`config.mk`:
```
export PLATFORM = ihp-sg13g2
export DESIGN_NAME = drum_step_sequencer
export DESIGN_NICKNAME = d
export VERILOG_FILES = /design/src/rtl/drum_seq_pkg.sv /design/src/rtl/trig_pulse_gen.sv /design/src/rtl/drum_step_sequencer.sv
export SDC_FILE = /design/constraint.sdc
export NUM_CORES = 1
export LEC_CHECK = 0
export BUFFER_PORTS_ARGS = -buffer_cell sg13g2_buf_2
export CORE_ASPECT_RATIO = 0.5
export CORE_UTILIZATION = 65
export CTS_BUF_LIST = sg13g2_buf_4
export DETAILED_ROUTE_END_ITERATION = 12
export PLACE_DENSITY = 0.86
export SYNTH_ARGS = -nofsm -noshare
export SYNTH_HDL_FRONTEND = slang
export SYNTH_SLANG_ARGS = --single-unit
```
`constraint.sdc`:
```
create_clock -name clk -period 4.03 [get_ports clk]
set_input_delay 0.403 -clock clk [delete_from_list [all_inputs] [get_ports clk]]
set_output_delay 0.403 -clock clk [all_outputs]
set_load 0.03 [all_outputs]
```
`src/rtl/drum_seq_pkg.sv`:
```
// rtl/drum_seq_pkg.sv - shared defaults and index-width helpers for the drum step sequencer
package drum_seq_pkg;

    localparam int STEPS_DEF    = 16;
    localparam int CHANNELS_DEF = 4;
    localparam int TRIG_LEN_DEF = 4;
    localparam int DIV_W_DEF    = 16;
    localparam int MIN_DIV      = 1;

    function automatic int step_w(input int steps);
        return (steps > 1) ? $clog2(steps) : 1;
    endfunction

    function automatic int ch_w(input int channels);
        return (channels > 1) ? $clog2(channels) : 1;
    endfunction

endpackage

```
`src/rtl/trig_pulse_gen.sv`:
```
// rtl/trig_pulse_gen.sv - per-channel one-shot: start loads a length, output stays high that many cycles
module trig_pulse_gen #(
    parameter int LW = 16
) (
    input  logic          clk,
    input  logic          rst_n,
    input  logic          start_i,
    input  logic [LW-1:0] len_i,
    input  logic          acc_i,
    output logic          trig_o,
    output logic          accent_o
);

    logic [LW-1:0] cnt_q, cnt_d;
    logic          acc_q, acc_d;

    always_comb begin
        cnt_d = cnt_q;
        acc_d = acc_q;
        if (start_i) begin
            cnt_d = len_i;
            acc_d = acc_i;
        end else if (cnt_q != '0) begin
            cnt_d = cnt_q - 1'b1;
        end
    end

    always_ff @(posedge clk or negedge rst_n) begin
        if (!rst_n) begin
            cnt_q <= '0;
            acc_q <= 1'b0;
        end else begin
            cnt_q <= cnt_d;
            acc_q <= acc_d;
        end
    end

    assign trig_o   = (cnt_q != '0);
    assign accent_o = trig_o & acc_q;

endmodule

```
`src/rtl/drum_step_sequencer.sv`:
```
// rtl/drum_step_sequencer.sv - multi-channel step sequencer top; SEQ_ACCENT_EN adds the accent memory
module drum_step_sequencer
    import drum_seq_pkg::*;
#(
    parameter int STEPS    = STEPS_DEF,
    parameter int CHANNELS = CHANNELS_DEF,
    parameter int TRIG_LEN = TRIG_LEN_DEF,
    parameter int DIV_W    = DIV_W_DEF
) (
    input  logic                         clk,
    input  logic                         rst_n,
    input  logic                         run,
    input  logic [DIV_W-1:0]             tempo_div,
    input  logic [step_w(STEPS)-1:0]     last_step,
    input  logic                         tap,
    input  logic [ch_w(CHANNELS)-1:0]    tap_ch,
    input  logic                         wr_en,
    input  logic [ch_w(CHANNELS)-1:0]    wr_ch,
    input  logic [step_w(STEPS)-1:0]     wr_step,
    input  logic                         wr_val,
    input  logic                         wr_acc,
    input  logic [CHANNELS-1:0]          mute,
    output logic [step_w(STEPS)-1:0]     step,
    output logic                         step_tick,
    output logic [CHANNELS-1:0]          trig,
    output logic [CHANNELS-1:0]          accent
);

    localparam int SW = step_w(STEPS);
    localparam int CW = ch_w(CHANNELS);

    logic             run_q;
    logic [DIV_W-1:0] div_q, div_d;
    logic [SW-1:0]    step_q, step_d;
    logic             tick_q, tick_d;
    logic [DIV_W-1:0] period, plen;
    logic [STEPS-1:0] pat_q [CHANNELS];
    logic [STEPS-1:0] pat_d [CHANNELS];
    logic [CHANNELS-1:0] start, acc_start;

    // Pulse never outlasts the step period, so back-to-back set cells keep a low gap
    always_comb begin
        period = (tempo_div < DIV_W'(MIN_DIV)) ? DIV_W'(MIN_DIV) : tempo_div;
        plen   = (period > DIV_W'(TRIG_LEN)) ? DIV_W'(TRIG_LEN) : period;
    end

    always_comb begin
        div_d  = div_q;
        step_d = step_q;
        tick_d = 1'b0;
        if (!run) begin
            div_d = '0;
        end else if (!run_q) begin
            div_d  = '0;
            tick_d = 1'b1;
        end else if (div_q >= period) begin
            div_d  = '0;
            tick_d = 1'b1;
            step_d = (step_q >= last_step) ? '0 : step_q + 1'b1;
        end else begin
            div_d = div_q + 1'b1;
        end
    end

    // Event lookup reads the registered pattern, so same-cycle writes land after evaluation
    always_comb begin
        for (int ch = 0; ch < CHANNELS; ch++) begin
            start[ch] = tick_d & pat_q[ch][step_d] & ~mute[ch];
            pat_d[ch] = pat_q[ch];
            if (tap && tap_ch == CW'(ch))
                pat_d[ch][step_q] = 1'b1;
            if (wr_en && wr_ch == CW'(ch))
                pat_d[ch][wr_step] = wr_val;
        end
    end

`ifdef SEQ_ACCENT_EN
    logic [STEPS-1:0] acc_q [CHANNELS];
    logic [STEPS-1:0] acc_d [CHANNELS];

    always_comb begin
        for (int ch = 0; ch < CHANNELS; ch++) begin
            acc_start[ch] = acc_q[ch][step_d];
            acc_d[ch]     = acc_q[ch];
            if (tap && tap_ch == CW'(ch))
                acc_d[ch][step_q] = 1'b0;
            if (wr_en && wr_ch == CW'(ch))
                acc_d[ch][wr_step] = wr_acc;
        end
    end

    always_ff @(posedge clk or negedge rst_n) begin
        if (!rst_n) begin
            for (int ch = 0; ch < CHANNELS; ch++)
                acc_q[ch] <= '0;
        end else begin
            for (int ch = 0; ch < CHANNELS; ch++)
                acc_q[ch] <= acc_d[ch];
        end
    end
`else
    logic unused_wr_acc;
    assign unused_wr_acc = wr_acc;
    assign acc_start     = '0;
`endif

    always_ff @(posedge clk or negedge rst_n) begin
        if (!rst_n) begin
            run_q  <= 1'b0;
            div_q  <= '0;
            step_q <= '0;
            tick_q <= 1'b0;
            for (int ch = 0; ch < CHANNELS; ch++)
                pat_q[ch] <= '0;
        end else begin
            run_q  <= run;
            div_q  <= div_d;
            step_q <= step_d;
            tick_q <= tick_d;
            for (int ch = 0; ch < CHANNELS; ch++)
                pat_q[ch] <= pat_d[ch];
        end
    end

    for (genvar g = 0; g < CHANNELS; g++) begin : g_pulse
        trig_pulse_gen #(
            .LW(DIV_W)
        ) u_pulse (
            .clk      (clk),
            .rst_n    (rst_n),
            .start_i  (start[g]),
            .len_i    (plen),
            .acc_i    (acc_start[g]),
            .trig_o   (trig[g]),
            .accent_o (accent[g])
        );
    end

    assign step      = step_q;
    assign step_tick = tick_q;

endmodule

```
# --- Word level (Yosys, flattened, before mapping) ---
# Cells that the tools add are included.
totals:
  inputBits: 39
  wordCells: 113
  reg_bits: 150
classes:
  bitwise: 16
  n_mux: 44
  n_reduce_logical: 20
  n_addsub: 6
  eq_ne: 6
  magnitude_cmp: 9
op_table:
  columns: ["op", "count"]
  rows:
  - ["16-bit 2-to-1 mux", 21]
  - ["16-bit bitwise mux", 4]
  - ["16-bit OR", 4]
  - ["16-bit nonzero test", 4]
  - ["16-bit by 1-bit subtractor with 16-bit output (second input constant)", 4]
  - ["16-bit by 1-bit adder with 16-bit output (second input constant)", 1]
  - ["1-bit binary-select mux with 4-bit select", 4]
  - ["16-bit >= comparator", 1]
  - ["16-bit by 3-bit greater-than comparator with 1-bit output (second input constant)", 1]
  - ["16-bit by 1-bit less-than comparator with 1-bit output (second input constant)", 1]
  - ["4-bit 2-to-1 mux", 4]
  - ["4-bit by 5-bit less-than comparator with 1-bit output (second input constant)", 3]
  - ["1-bit logical AND", 10]
  - ["1-bit 2-to-1 mux", 9]
  - ["1-bit bitwise AND", 8]
  - ["1-bit demux with 4-bit select", 2]
  - ["2-bit equality test (second input constant)", 4]
  - ["4-bit by 1-bit >= comparator with 1-bit output (second input constant)", 2]
  - ["2-bit nonzero test", 4]
  - ["4-bit by 1-bit adder with 4-bit output (second input constant)", 1]
  - ["2-bit by 1-bit equality test with 1-bit output (second input constant)", 2]
  - ["4-bit >= comparator", 1]
  - ["2-bit zero test", 2]
  - ["1-bit NOT", 4]

# --- Depth between registers and ports, before layout ---
# Gate-level depths: netlist of run 1.
depth:
  word_depth: 11
  ltp_mapped: 19

# --- By module ---
# From an unflattened synthesis of run 1, not the netlist that was laid out.
hier_totals:
  cells_unflattened: 1113
  hier_area_um2: 16940.4
by_module_without_submodules:
  columns: ["module", "seq_area_each_um2", "instances", "area_per_inst_um2", "cells_each"]
  rows:
  - ["drum_step_sequencer", 4213.0, 1, 9842.7, 685]
  - ["trig_pulse_gen", 832.8, 4, 1774.4, 107]

# --- Least setup slack after synthesis of run 1 ---
# No wires, ideal clock.
synth_path:
  path_type: "input-to-reg"
  from: "input tempo_div[14]"
  to: "register g_pulse[0].u_pulse.cnt_q[0]"
  setup_ps: 122
  arrival_time_ps: 2142
  path_stages: 15
  n_path_buf: 4
  setup_slack_ps: 1765
  cell_sequence: "xor2_1 > nor4_2 > and4_1 > o21ai_1 > buf_4 > o21ai_1 > buf_8 > a21o_2 > buf_8 > nand2_2 > a221oi_1 > o21ai_1 > o21ai_1 > buf_8 > mux2_1"
synth_between:
  elab_chain_cells: 11
  word_cells_on_any_way: 17
synth_lines:
  columns: ["item", "line_no", "text"]
  rows:
  - ["start, declared", "drum_step_sequencer.sv:13", "input logic [DIV_W-1:0] tempo_div,"]
  - ["16-bit by 1-bit less-than comparator with 1-bit output", "drum_step_sequencer.sv:43", "period = (tempo_div < DIV_W'(MIN_DIV)) ? DIV_W'(MIN_DIV) : tempo_div;"]
  - ["16-bit 2-to-1 mux (*)", "drum_step_sequencer.sv:43", null]
  - ["16-bit >= comparator (*)", "drum_step_sequencer.sv:56", "end else if (div_q >= period) begin"]
  - ["4-bit 2-to-1 mux (*)", "drum_step_sequencer.sv:56", null]
  - ["4-bit 2-to-1 mux (*)", "drum_step_sequencer.sv:53", "end else if (!run_q) begin"]
  - ["4-bit 2-to-1 mux (*)", "drum_step_sequencer.sv:51", "if (!run) begin"]
  - ["via step_d[2]", "drum_step_sequencer.sv:34", "logic [SW-1:0] step_q, step_d;"]
  - ["1-bit binary-select mux with 4-bit select (*)", "drum_step_sequencer.sv:68", "start[ch] = tick_d & pat_q[ch][step_d] & ~mute[ch];"]
  - ["1-bit 2-to-1 mux (implied by the code) (*)", "drum_step_sequencer.sv:68", null]
  - ["1-bit bitwise AND (*) (2 in series)", "drum_step_sequencer.sv:68", null]
  - ["16-bit 2-to-1 mux / 2-bit nonzero test (equally long branches)", null, null]
  - ["end signal, assigned", "trig_pulse_gen.sv:33", "cnt_q <= cnt_d;"]
  - ["end, declared", "trig_pulse_gen.sv:14", "logic [LW-1:0] cnt_q, cnt_d;"]
# Mark *: on every way through the listed nets, which the timed path passes. The rest lies on a longest branch. The select of a mux whose other input is x is not followed.
# A chain may end at the register's enable or synchronous reset.

# --- Worst setup path in the final report of run 1 ---
layout_path:
  from: "register div_q[14]"
  to: "register g_pulse[3].u_pulse.cnt_q[0]"
layout_between:
  elab_chain_cells: 9
  word_cells_on_any_way: 13
layout_lines:
  columns: ["item", "line_no", "text"]
  rows:
  - ["start, declared", "drum_step_sequencer.sv:33", "logic [DIV_W-1:0] div_q, div_d;"]
  - ["start signal, assigned", "drum_step_sequencer.sv:117", "div_q <= div_d;"]
  - ["16-bit >= comparator (*)", "drum_step_sequencer.sv:56", null]
  - ["4-bit 2-to-1 mux", "drum_step_sequencer.sv:56", null]
  - ["4-bit 2-to-1 mux", "drum_step_sequencer.sv:53", null]
  - ["4-bit 2-to-1 mux", "drum_step_sequencer.sv:51", null]
  - ["1-bit binary-select mux with 4-bit select", "drum_step_sequencer.sv:68", null]
  - ["1-bit 2-to-1 mux (implied by the code)", "drum_step_sequencer.sv:68", null]
  - ["1-bit bitwise AND (*) (2 in series)", "drum_step_sequencer.sv:68", null]
  - ["16-bit 2-to-1 mux / 2-bit nonzero test (equally long branches)", null, null]
  - ["end signal, assigned", "trig_pulse_gen.sv:33", null]
  - ["end, declared", "trig_pulse_gen.sv:14", null]
# Every way passes the cells marked *; elsewhere a longest branch is shown, timed or not. The select of a mux whose other input is x is not followed.

==> metrics list, run 1 <==
* Worst setup timing slack at the placement stage: 0.5596 ns
- FP Rows: 29
- Data arrives at the worst endpoint at 3.54 ns.
- Of the synthesized area, sequential elements account for 0.4337.
- Tapcell count: 0
* Number of cells on the worst hold path: 1
* Share of total power consumed by net switching: 0.2184
- Setup violations, final: 0
- Setup repair after global routing missed its margin: no
- Along the worst path, the maximum fanout reaches 8.
- Synthesized netlist cell count: 1154
- Endpoint of the most critical register-to-register path: g_pulse[3].u_pulse.cnt_q[0]
- The worst register-to-register path has a depth of 14.
- Num CTS Buffers: 49
- Timing would allow up to 0.3044 GHz.
- Clock root cell: buf_4
* Port bufs: 46
- Depth of the CTS H-tree: 5
- The path with the worst hold slack has its endpoint at run_q.
- After detailed routing, the total wire length is 34400 um.
- The floorplan step defined a die boundary enclosing 0.03928 mm^2.
* Vias in the first global route: 8316
- Number of buffers on the longest clock path: 3
- First-pass GRT wire length: 54370 um
- Average size of a mapped cell: 14.68 um^2
- Post-route design area: 0.01777 mm^2
- Total overflow reported by the global router: 0
- Overall die width: 263.3 um
* Yosys cell types: 38
- For this configuration, the core starts out at a cell density of 0.6780.
* Worst Setup Path Type: flop to flop
- Register-to-register setup slack: 0.74 ns
- Of the available clock period, the critical path in the final layout requires 0.8153.
- TritonCTS built the clock tree.
* Worst hold path startpoint: run
- The number of antenna violations at the first check in global routing was 0.
* Summed negative setup slack over all endpoints: 0 ns
* Power Density: 229.3 mW/mm^2
- Once routing completed, OpenROAD measured the worst setup slack at 0.7443 ns.
- After clock tree synthesis, the flow added hold-fix buffers numbering 0.
- The final route contains 8745 vias.
- Of the cells placed in the final design, the portion with a size suffix greater than 1 is 0.1191.
- After clock tree synthesis, the clock-pin slew on the worst setup and hold paths is 0.05 ns.
* Internal Power: 3.184 mW
- In this run the cell area of the synthesized design comes to 0.01694 mm^2.
* Critical path required time: 4.29 ns
- The number of gates resized after CTS was 0.
* I/O pin count: 52
- Among all stages on the critical path, the largest delay is contributed by o21ai_1.
- Total Routing Usage GR: 0.1164
* HPWL reported at the end of detailed placement: 26200 um
- Dividing the detail-routed via count by the number of cells gives 6.946.
* Detail Route Antenna Nets: 0
- The clock drives 150 sinks.
- Measured along the y axis, the die boundary spans 149.2 um.
* Startpoint type of the worst setup path: flop
- Leakage Power: 552.2 nW
* Instance area after placement: 0.01700 mm^2
- For this run, the number of Yosys warnings is 1.
- The smallest clock period supported by the final layout is computed as 3.286 ns.
- Among all flip-flop cells after synthesis, the most frequent one is dfrbpq_1.
- The critical path goes through xor2_1, nor4_2, and4_1, o21ai_1, o21ai_1, buf_1, buf_1, a21o_1, nand2_2, nand3_1, nand4_1, o21ai_1, buf_1, mux2_1.
- In this run the worst setup path begins at div_q[14].
* Clock share of power: 0.207
* Area of the core: 0.02499 mm^2
- Utilization after layout: 0.7109
* Maximum vdd ir drop: 1763 uV
- Share of total power in sequential cells: 0.636
- Antenna Diode Count: 0
* Final routed DRC violation total: 0
- Synthesis-stage register bit count: 150
* Worst hold path class: primary input to flop
- Fin Clk Skew: 0.01690 ns
- Longest individual stage delay on the worst path: 0.45 ns
- At the pin with the least slew margin, the transition time is 0.5830 ns.
- Hold slack: 0.1135 ns
- Violations in the final reports: fanout limit
- Max-slew violations: 0
* Startpoint of the worst-slack reg-to-reg timing path: div_q[14]
- Crit. End Element: flop
- Count of endpoints failing hold in the final timing report: 0
* Net Switching: 0.8897 mW
- Worst slew slack as a fraction of its limit: 0.7675
* Status: complete, but fails checks
- Relative contribution of combinational cells to total power: 0.156
- Clock latency on the worst-skew pair: 0.39 ns
- Setup Fix Bufs, Post-CTS: 0
- Weighted congestion at the end of routability-driven global placement: 0.5139
- The pre-antenna-repair detailed-routing pass consisted of 5 iterations.
- Post-synthesis to final-layout area growth: 4.861%
- Dividing the detail-routed wire length by the instance count gives 27.32 um.
- The tool flagged a number of max-cap violations equal to 0.
- For this run, the post-layout net count is 1290.
- Entering global routing, the biggest net connects 17 pins.
- First-iteration detailed-routing DRC count: 902
- Max-fanout violation count: 1
[cells by family after synthesis]
group           after synthesis  synth area share
compound gates              304            0.1741
xor+xnor                     46           0.03941
buf+inv                     124           0.07057
flops                       150            0.4337
mux                          12           0.01285
other cells                   1         0.0004283
simple gates                517            0.2690
[sequential cells by signal (all words and copies together), names as in the netlist]
| register | flops |
|---|---|
| step_tick | 1 |
| run_q | 1 |
| g_pulse.u_pulse.cnt_q | 64 |
| step | 4 |
| div_q | 16 |
| pat_q | 64 |
[through the flow]
stage	power, mW	instances
detailed placement	3.233	1200
floorplan	3.053	1157
finish	4.074	1259
global route	4.240	1259
CTS	4.064	1259
global placement	3.177	1200
[synthesized netlist by cell type, types with 10 or more instances]
cell / instances / area [um^2]
nand3b_1: 11 / 139.7
a21o_1: 14 / 177.8
nand3_1: 42 / 381.0
nor2_2: 30 / 326.6
o21ai_1: 130 / 1179
mux2_1: 12 / 217.7
nand2_1: 117 / 849.1
xnor2_1: 26 / 377.4
nor4_1: 17 / 185.1
buf_2: 14 / 127.0
a22oi_1: 15 / 162.7
a21oi_1: 124 / 1125
a21oi_2: 10 / 145.2
nor3_1: 33 / 299.4
nor2_1: 136 / 987.0
nor2b_1: 26 / 235.9
nand2b_1: 40 / 362.9
buf_1: 54 / 391.9
xor2_1: 20 / 290.3
dfrbpq_1: 150 / 7348
nand4_1: 15 / 163.3
inv_1: 35 / 190.5
[metal layers]
metal   GRT usage  vias up  wire length, um
Metal4   0.004419       16             2626
Metal1          -     4255                -
Metal2     0.3061     4011            17580
Metal3     0.1716      463            14120
Metal5          0        -               70
[power by group through the flow]
stage | sequential (mW) | combinational, mW | clock, mW
after global placement | 2.59 | 0.584 | 0
after global routing | 2.61 | 0.706 | 0.919
after CTS | 2.59 | 0.632 | 0.843
final | 2.59 | 0.637 | 0.844
after detailed placement | 2.61 | 0.625 | 0
after floorplan | 2.56 | 0.495 | 0
[worst max-delay path by stage]
stage | endpoint | slack (ns) | cells past startpoint
floorplan | g_pulse[0].u_pulse.cnt_q[0] | 1.77 | 15
global placement | g_pulse[2].u_pulse.cnt_q[6] | 0.65 | 15
detailed placement | g_pulse[2].u_pulse.cnt_q[8] | 0.56 | 15
CTS | g_pulse[1].u_pulse.cnt_q[5] | 0.83 | 14
global route | g_pulse[3].u_pulse.cnt_q[10] | 0.52 | 14
finish | g_pulse[3].u_pulse.cnt_q[0] | 0.74 | 14
[final cells by class]
class | count | area (um^2)
tie cells | 4 | 29.03
flip-flops and latches | 150 | 7348
inverters | 37 | 205.0
multi-input cells | 879 | 8393
clock inverters | 10 | 54.43
fillers | 1137 | 7225
repair buffers | 130 | 1027
clock buffers | 49 | 711.2
[layout by cell type (no fill, tap or decap), drive strengths merged]
master	netlist	final
and4	3	3
dfrbpq	150	150
o21ai	130	130
mux2	12	12
xor2	20	20
nor3	33	33
or4	6	6
and2	9	9
or2	8	8
nand2b	40	40
nor2b	28	28
and3	6	6
a22oi	15	15
tielo	1	4
inv	37	47
a21oi	134	134
xnor2	26	26
nor4	22	22
a21o	16	16
or3	7	7
nand3b	11	11
a221oi	9	9
nand3	42	42
nand2	121	121
nor2	166	166
nand4	15	15
buf	87	179
[critical path: cells and delay by family, from the launching register on]
family	cells	cell delay (ns)
muxes	1	0.18
DFF	1	0.21
xor gates and xnor gates	1	0.12
and+or+nand+nor	5	0.79
AOI/OAI and AO/OA	4	1.23
buffers and inverters	3	0.65
Note: power is estimated with default switching activity, not from simulation.
==> run 2, diff against run 1 <==
CORE_UTILIZATION = 57   (was 65)
PLACE_DENSITY = 0.8   (was 0.86)
clock period = 2.7 ns   (was 4.03 ns; I/O delays follow)
==> run 2 against run 1 <==
  * The run still ends with fanout limit unresolved
  * Clock-buffer cell count stayed put
  * Clock power is 50% higher
  * Register-to-register slack worse by 0.59 ns
  * Wire length is 0.65% higher
  * Non-clock buffer count is 19 higher
  * Setup slack worse by 0.59 ns
  * Die area is 11% higher
  * Sequential cell count stayed put
  * Power is 49% higher
  * Sequential share of layout area is 0.56 points lower
  * Highest routed layer unchanged
==> metrics list, run 2 (synthesis gave the netlist of run 1 again) <==
- Status: complete, but fails checks
* Violations in the final reports: fanout limit
* Max-slew violations: 0
* Vias in the first global route: 8387
- Weighted congestion at the end of routability-driven global placement: 0.6226
- The routed design uses 2078 um of Metal4 wire.
- Maximum operating frequency: 0.3925 GHz
- Overall die width: 278.8 um
* Number of buffers on the longest clock path: 3
* Transition time of the tightest slew-check pin: 0.5618 ns
- The die covers 0.04375 mm^2.
* Maximum vdd ir drop: 2847 uV
- Setup violations remaining at the end of the flow were counted as 0.
- Number of violations of the max-capacitance limit: 0
- Most used cells in the layout excluding fill and tap cells: 150 x dfrbpq_1, 136 x nor2_1, 130 x o21ai_1
- Entering global routing, the biggest net connects 17 pins.
* Depth of the CTS H-tree: 5
- Summed negative setup slack over all endpoints: 0 ns
* Area of the multi-input gates: 0.008401 mm^2
- I/O pin count: 52
- At the worst endpoint, the required time is 2.97 ns.
- Summing all placed instances gives a cell area of 0.01719 mm^2.
- 0 antenna diodes ended up in the layout.
- Clock tree from TritonCTS: done
* Highest metal used: Metal5
* Final period util: 0.9436
- Initial cell density of the core: 0.5942
- Area of the core: 0.02852 mm^2
- In this run the tool buffered the top-level ports with 46 buffer cells.
- Clock root cell: buf_4
- Clock-pin slew was measured on the worst setup and hold paths at 0.04 ns.
- Worst Slack Setup Final: 0.1524 ns
* Worst Setup Path Type: flop to flop
* Mean routed wirelength per cell: 27.09 um
- For this floorplan the total number of well-tap instances is 0.
* Number of fill cells in the layout: 1453
* Crit. End Element: flop
* Utilization after layout: 0.6317
- After detailed routing, the total wire length is 34620 um.
* Final Power: 6.064 mW
* Antenna violations before repair: 0
- Final routed DRC violation total: 0
- # nets final: 1309
- Data arrival at the endpoint of the critical path: 2.82 ns
- Total Routing Usage GR: 0.1045
- The path class of the tightest hold or removal check is primary input to flop.
* Count of endpoints failing hold in the final timing report: 0
- In this run the vertical extent of the chip is 156.9 um.
- Timing analysis after detailed placement gives a worst setup slack of -0.1198 ns.
- The critical path starts at div_q[10].
- The largest registers in the layout are g_pulse.u_pulse.cnt_q (64), pat_q (64), div_q (16).
- First-pass GRT wire length: 54640 um
- First-iteration detailed-routing DRC count: 633
- Clock latency on the worst-skew pair: 0.40 ns
- The detailed router put a total of 17900 um of wire on Metal2.
* Startpoint type of the worst setup path: flop
- Once detail routing completed, the nets flagged for antenna violations numbered 0.
- Power spread over the standard cell area amounts to 336.7 mW/mm^2.
* HPWL reported at the end of detailed placement: 26720 um
* Worst slew slack as a fraction of its limit: 0.7760
* Max-fanout violation count: 1
- Post-route minimum period: 2.548 ns
- Registers take 0.007348 mm^2.
- Startpoint of the worst-slack reg-to-reg timing path: div_q[10]
* Count of vias placed by the detailed router: 8744
- Crit Path Max Fanout: 8
- Fraction of final layout cells sized beyond drive strength 1: 0.1307
* Leakage Power: 745.1 nW
- Post-synthesis to final-layout area growth: 6.307%
- Counting every sink on the clock net gives 150.
- In this run the most critical hold path is launched from wr_val.
* Total overflow reported by the global router: 0
- Ratio of routed vias to standard cells: 6.842
- Across the routed clock network, the largest skew measured is 0.02144 ns.
* Metal3 Routed Length: 14440 um
* Post-route design area: 0.01801 mm^2
- FP Rows: 31
- Num CTS Buffers: 49
- Drt first pass iters: 5
* Most common cell after layout, fill and taps aside: dfrbpq_1
==> run 2: worst paths after layout <==
| path | endpoint | slack (ns) | depth (start not counted) |
|---|---|---|---|
| max | g_pulse[2].u_pulse.cnt_q[12] | 0.15 | 13 |
| min | pat_q[38] | 0.1 | 3 |
| max reg2reg | g_pulse[2].u_pulse.cnt_q[12] | 0.15 | 13 |
| min reg2reg | g_pulse[1].u_pulse.cnt_q[4] | 0.30 | 2 |
| max in group asynchronous | g_pulse[1].u_pulse.cnt_q[12] | 1.76 | 4 |
| min in group asynchronous | pat_q[56] | 0.16 | 1 |
==> run 2: cell type report <==
cell class              count  share of cell area
multi-input cells         879              0.4664
flip-flops and latches    150              0.4079
repair buffers            149             0.07021
clock buffers              49             0.03948
inverters                  37             0.01138
clock inverters            10            0.003022
tie cells                   4            0.001612
==> run 2: critical path, cell delays in order, from the launching register on <==
cell and delay, ns:
dfrbpq_1 0.24, nor2b_1 0.11, nor4_1 0.08, or4_1 0.20
a221oi_1 0.27, buf_1 0.28, o21ai_1 0.13, nor4_2 0.25
a221oi_1 0.14, or4_1 0.19, o21ai_1 0.20, buf_8 0.14
buf_1 0.15, nor2_2 0.06
==> run 2: power by group <==
group          switching [mW]  internal, mW  total (mW)
logic                   0.472         0.460       0.933
registers               0.242          3.62        3.87
clock network           0.591         0.674        1.27
==> run 2: routing by layer <==
layer | global-route usage | up-vias
Metal5 | 0 | -
Metal3 | 0.1579 | 400
Metal1 | - | 4314
Metal4 | 0.003149 | 23
Metal2 | 0.2703 | 4007
==> run 2: what timing repair did <==
| item | in CTS | in global routing |
|---|---|---|
| endpoints found under the setup margin | 0 | 55 |
| endpoints found under the hold margin | 1 | 0 |
| setup buffers | 0 | 3 |
| hold buffers | 1 | 0 |
| resized for setup | 0 | 4 |
==> run 2: stage by stage <==
stage          hold slack, ns  std cells
2_1_floorplan          0.2662       1157
3_3_place_gp           0.2781       1215
3_5_place_dp           0.2945       1215
4_1_cts               0.07688       1275
5_1_grt               0.06409       1278
6_report              0.09681       1278
==> run 3, diff against run 2 <==
CTS_CLUSTER_DIAMETER = 80   (was not set)
RECOVER_POWER = 100   (was not set)
==> run 3 against run 2 <==
  * The run still ends with fanout limit unresolved
  * Via count is 0.34% lower
  * Worst hold slack got worse by 0.0013 ns
  * Maximum frequency down 0.75%
  * Largest cell class unchanged
  * Highest routed layer unchanged
==> metrics list, run 3 (synthesis gave the netlist of run 1 again) <==
- Status: complete, but fails checks
- The final reports fail on fanout limit.
- The die covers 0.04375 mm^2.
* Maximum number of pins on one net before global-route repair: 17
- Post-route minimum period: 2.567 ns
- Most used cells in the layout excluding fill and tap cells: 150 x dfrbpq_1, 136 x nor2_1, 130 x o21ai_1
* Depth of the CTS H-tree: 5
* Share of total power in sequential cells: 0.638
- Setup violations, final: 0
- Number of buffers on the longest clock path: 3
- The share of total power dissipated in combinational logic is 0.154.
- At the end of the flow the core is filled with cells to 0.6309.
- Transition time of the tightest slew-check pin: 0.5668 ns
- The largest registers in the layout are g_pulse.u_pulse.cnt_q (64), pat_q (64), div_q (16).
* Antenna violations before repair: 0
- Detailed placement ended at an HPWL of 26720 um.
* Clock root cell: buf_4
- Max-fanout violation count: 1
* Count of non-filler cells in the finished layout: 1278
- The worst pin sits at a relative slew slack of 0.7740.
* Maximum vdd ir drop: 2858 uV
- For this design the ratio of total power to cell area is 337.0 mW/mm^2.
- Startpoint of the worst-slack reg-to-reg timing path: div_q[10]
* Total Routing Usage GR: 0.1045
- The number of placed instances, taps included, is 1215.
* Initial cell density of the core: 0.5942
* Antenna Diode Count: 0
- Relative to the synthesized area, the layout overhead comes to 6.178%.
* Cell depth of the worst flop-to-flop path: 13
- Max-slew violations: 0
- Port buffering added 46 buffers.
- For the worst setup path, the data arrival time is 2.83 ns.
- The floorplan step defined a core boundary enclosing 0.02852 mm^2.
- In this run the cell area measured after placement is 0.01719 mm^2.
* I/O pin count: 52
- Critical path required time: 2.96 ns
* Net Switching: 1.304 mW
* Drt first pass iters: 5
- Final Power: 6.063 mW
- Clock-pin slew was measured on the worst setup and hold paths at 0.04 ns.
- Sink Count: 150
- In the final routing, the length of wire on Metal2 measures 17810 um.
* Total wire length: 34670 um
* Worst hold path startpoint: wr_val
- Worst hold path class: primary input to flop
* Fin Clk Skew: 0.02219 ns
* Worst Setup Path Type: flop to flop
* Clock share of power: 0.209
* Clock tree from TritonCTS: done
- Tapcell count: 0
- The first global-routing pass estimated 54640 um of wire.
- Clock latency on the worst-skew pair: 0.40 ns
- The final hold violation count came to 0.
- Total Metal4 wirelength after detailed routing: 2215 um
- Adding up every negative setup slack in the final design gives 0 ns.
- Timing startpoint of the critical path: div_q[10]
- Of all nets on the critical path, the largest fanout is 8.
- Final period util: 0.9507
- Most common cell after layout, fill and taps aside: dfrbpq_1
- Num CTS Buffers: 49
- The first routing iteration left 678 violations.
- Once layout is done, the placed cells without fillers occupy 0.01799 mm^2.
- The most critical setup path has its endpoint at g_pulse[2].u_pulse.cnt_q[7].
- Across the run, the number of max-cap violations was 0.
- Measured along the y axis, the die boundary spans 156.9 um.
* Metal3 Routed Length: 14500 um
- Total overflow reported by the global router: 0
- Cell internal power was estimated by the tool at 4.758 mW.
* Weighted congestion at the end of routability-driven global placement: 0.6226
* Count of vias placed by the detailed router: 8714
* Register-to-register setup slack: 0.13 ns
- FP Rows: 31
- Share of total power consumed by net switching: 0.2151
* Leakage Power: 745.1 nW
- In the final layout, the share of cells above drive strength 1 is 0.1228.
- The number of global-route vias before repair is 8387.
- Using the TritonRoute via totals, the vias-per-cell ratio works out to 6.818.
- Derived from the worst setup path, the maximum achievable clock frequency is 0.3896 GHz.
* # nets final: 1309
* Crit. End Element: flop
- Mean routed wirelength per cell: 27.13 um
- Endpoint of the most critical register-to-register path: g_pulse[2].u_pulse.cnt_q[7]
- Overall die width: 278.8 um
- Final routed DRC violation total: 0
- Startpoint type of the worst setup path: flop
* Detail Route Antenna Nets: 0
## run 3: changes by cell type in the layout (fill, tap and decap cells not counted)
cell	change
a21oi_1	+1
buf_2	-8
buf_1	+8
inv_2	-1
inv_1	+1
a21oi_2	-1
## run 3: critical path: stages (launching register included)
cell      delay (ns)
dfrbpq_1        0.24
nor2b_1         0.11
nor4_1          0.08
or4_1           0.20
a221oi_1        0.27
buf_1           0.28
o21ai_1         0.13
nor4_2          0.25
a221oi_1        0.14
or4_1           0.19
o21ai_1         0.22
buf_8           0.15
buf_2           0.14
nor2_2          0.06
## run 3: power groups by stage
stage               sequential (mW)  clock [mW]  combinational [mW]
floorplan                      3.82           0               0.739
global placement               3.87           0               0.879
detailed placement             3.89           0               0.920
CTS                            3.86        1.27               0.930
global route                   3.90        1.38                1.04
finish                         3.87        1.26               0.932
## run 3: cell type report
cell class	count	area, um^2
sequential	150	7348
timing repair buffer	149	1250
clock buffer	49	711.2
fill	1459	10530
clock inverter	10	54.43
tie	4	29.03
inverter	37	203.2
multi-input combinational	879	8395
## run 3: per-layer routing
metal | GRT usage | part of all wire | up-vias
Metal4 | 0.003149 | 0.064 | 19
Metal2 | 0.2703 | 0.51 | 3988
Metal1 | - | - | 4310
Metal3 | 0.1579 | 0.42 | 397
Metal5 | 0 | 0.0044 | -
## run 3: repair_timing
action / CTS / global route
gates resized for setup: 0 / 4
hold buffers: 1 / 0
endpoints found under the setup margin: 0 / 55
hold endpoints to repair: 1 / 0
setup buffers: 0 / 3
## run 3: worst min path at each step
| stage | endpoint | slack [ns] | cells after the start |
|---|---|---|---|
| 4_1_cts | pat_q[38] | 0.08 | 3 |
| 2_1_floorplan | g_pulse[2].u_pulse.cnt_q[15] | 0.27 | 2 |
| 5_1_grt | pat_q[38] | 0.06 | 3 |
| 6_report | pat_q[38] | 0.1 | 3 |
| 3_5_place_dp | g_pulse[3].u_pulse.cnt_q[14] | 0.29 | 2 |
| 3_3_place_gp | g_pulse[2].u_pulse.cnt_q[15] | 0.28 | 2 |
## run 3: per-stage QoR
stage / setup slack, ns / hold slack, ns
final: 0.1330 / 0.09553
after global routing: -0.005890 / 0.06409
after CTS: 0.006028 / 0.07688
after detailed placement: -0.1198 / 0.2945
after global placement: -0.05408 / 0.2781
after floorplan: 0.5684 / 0.2662
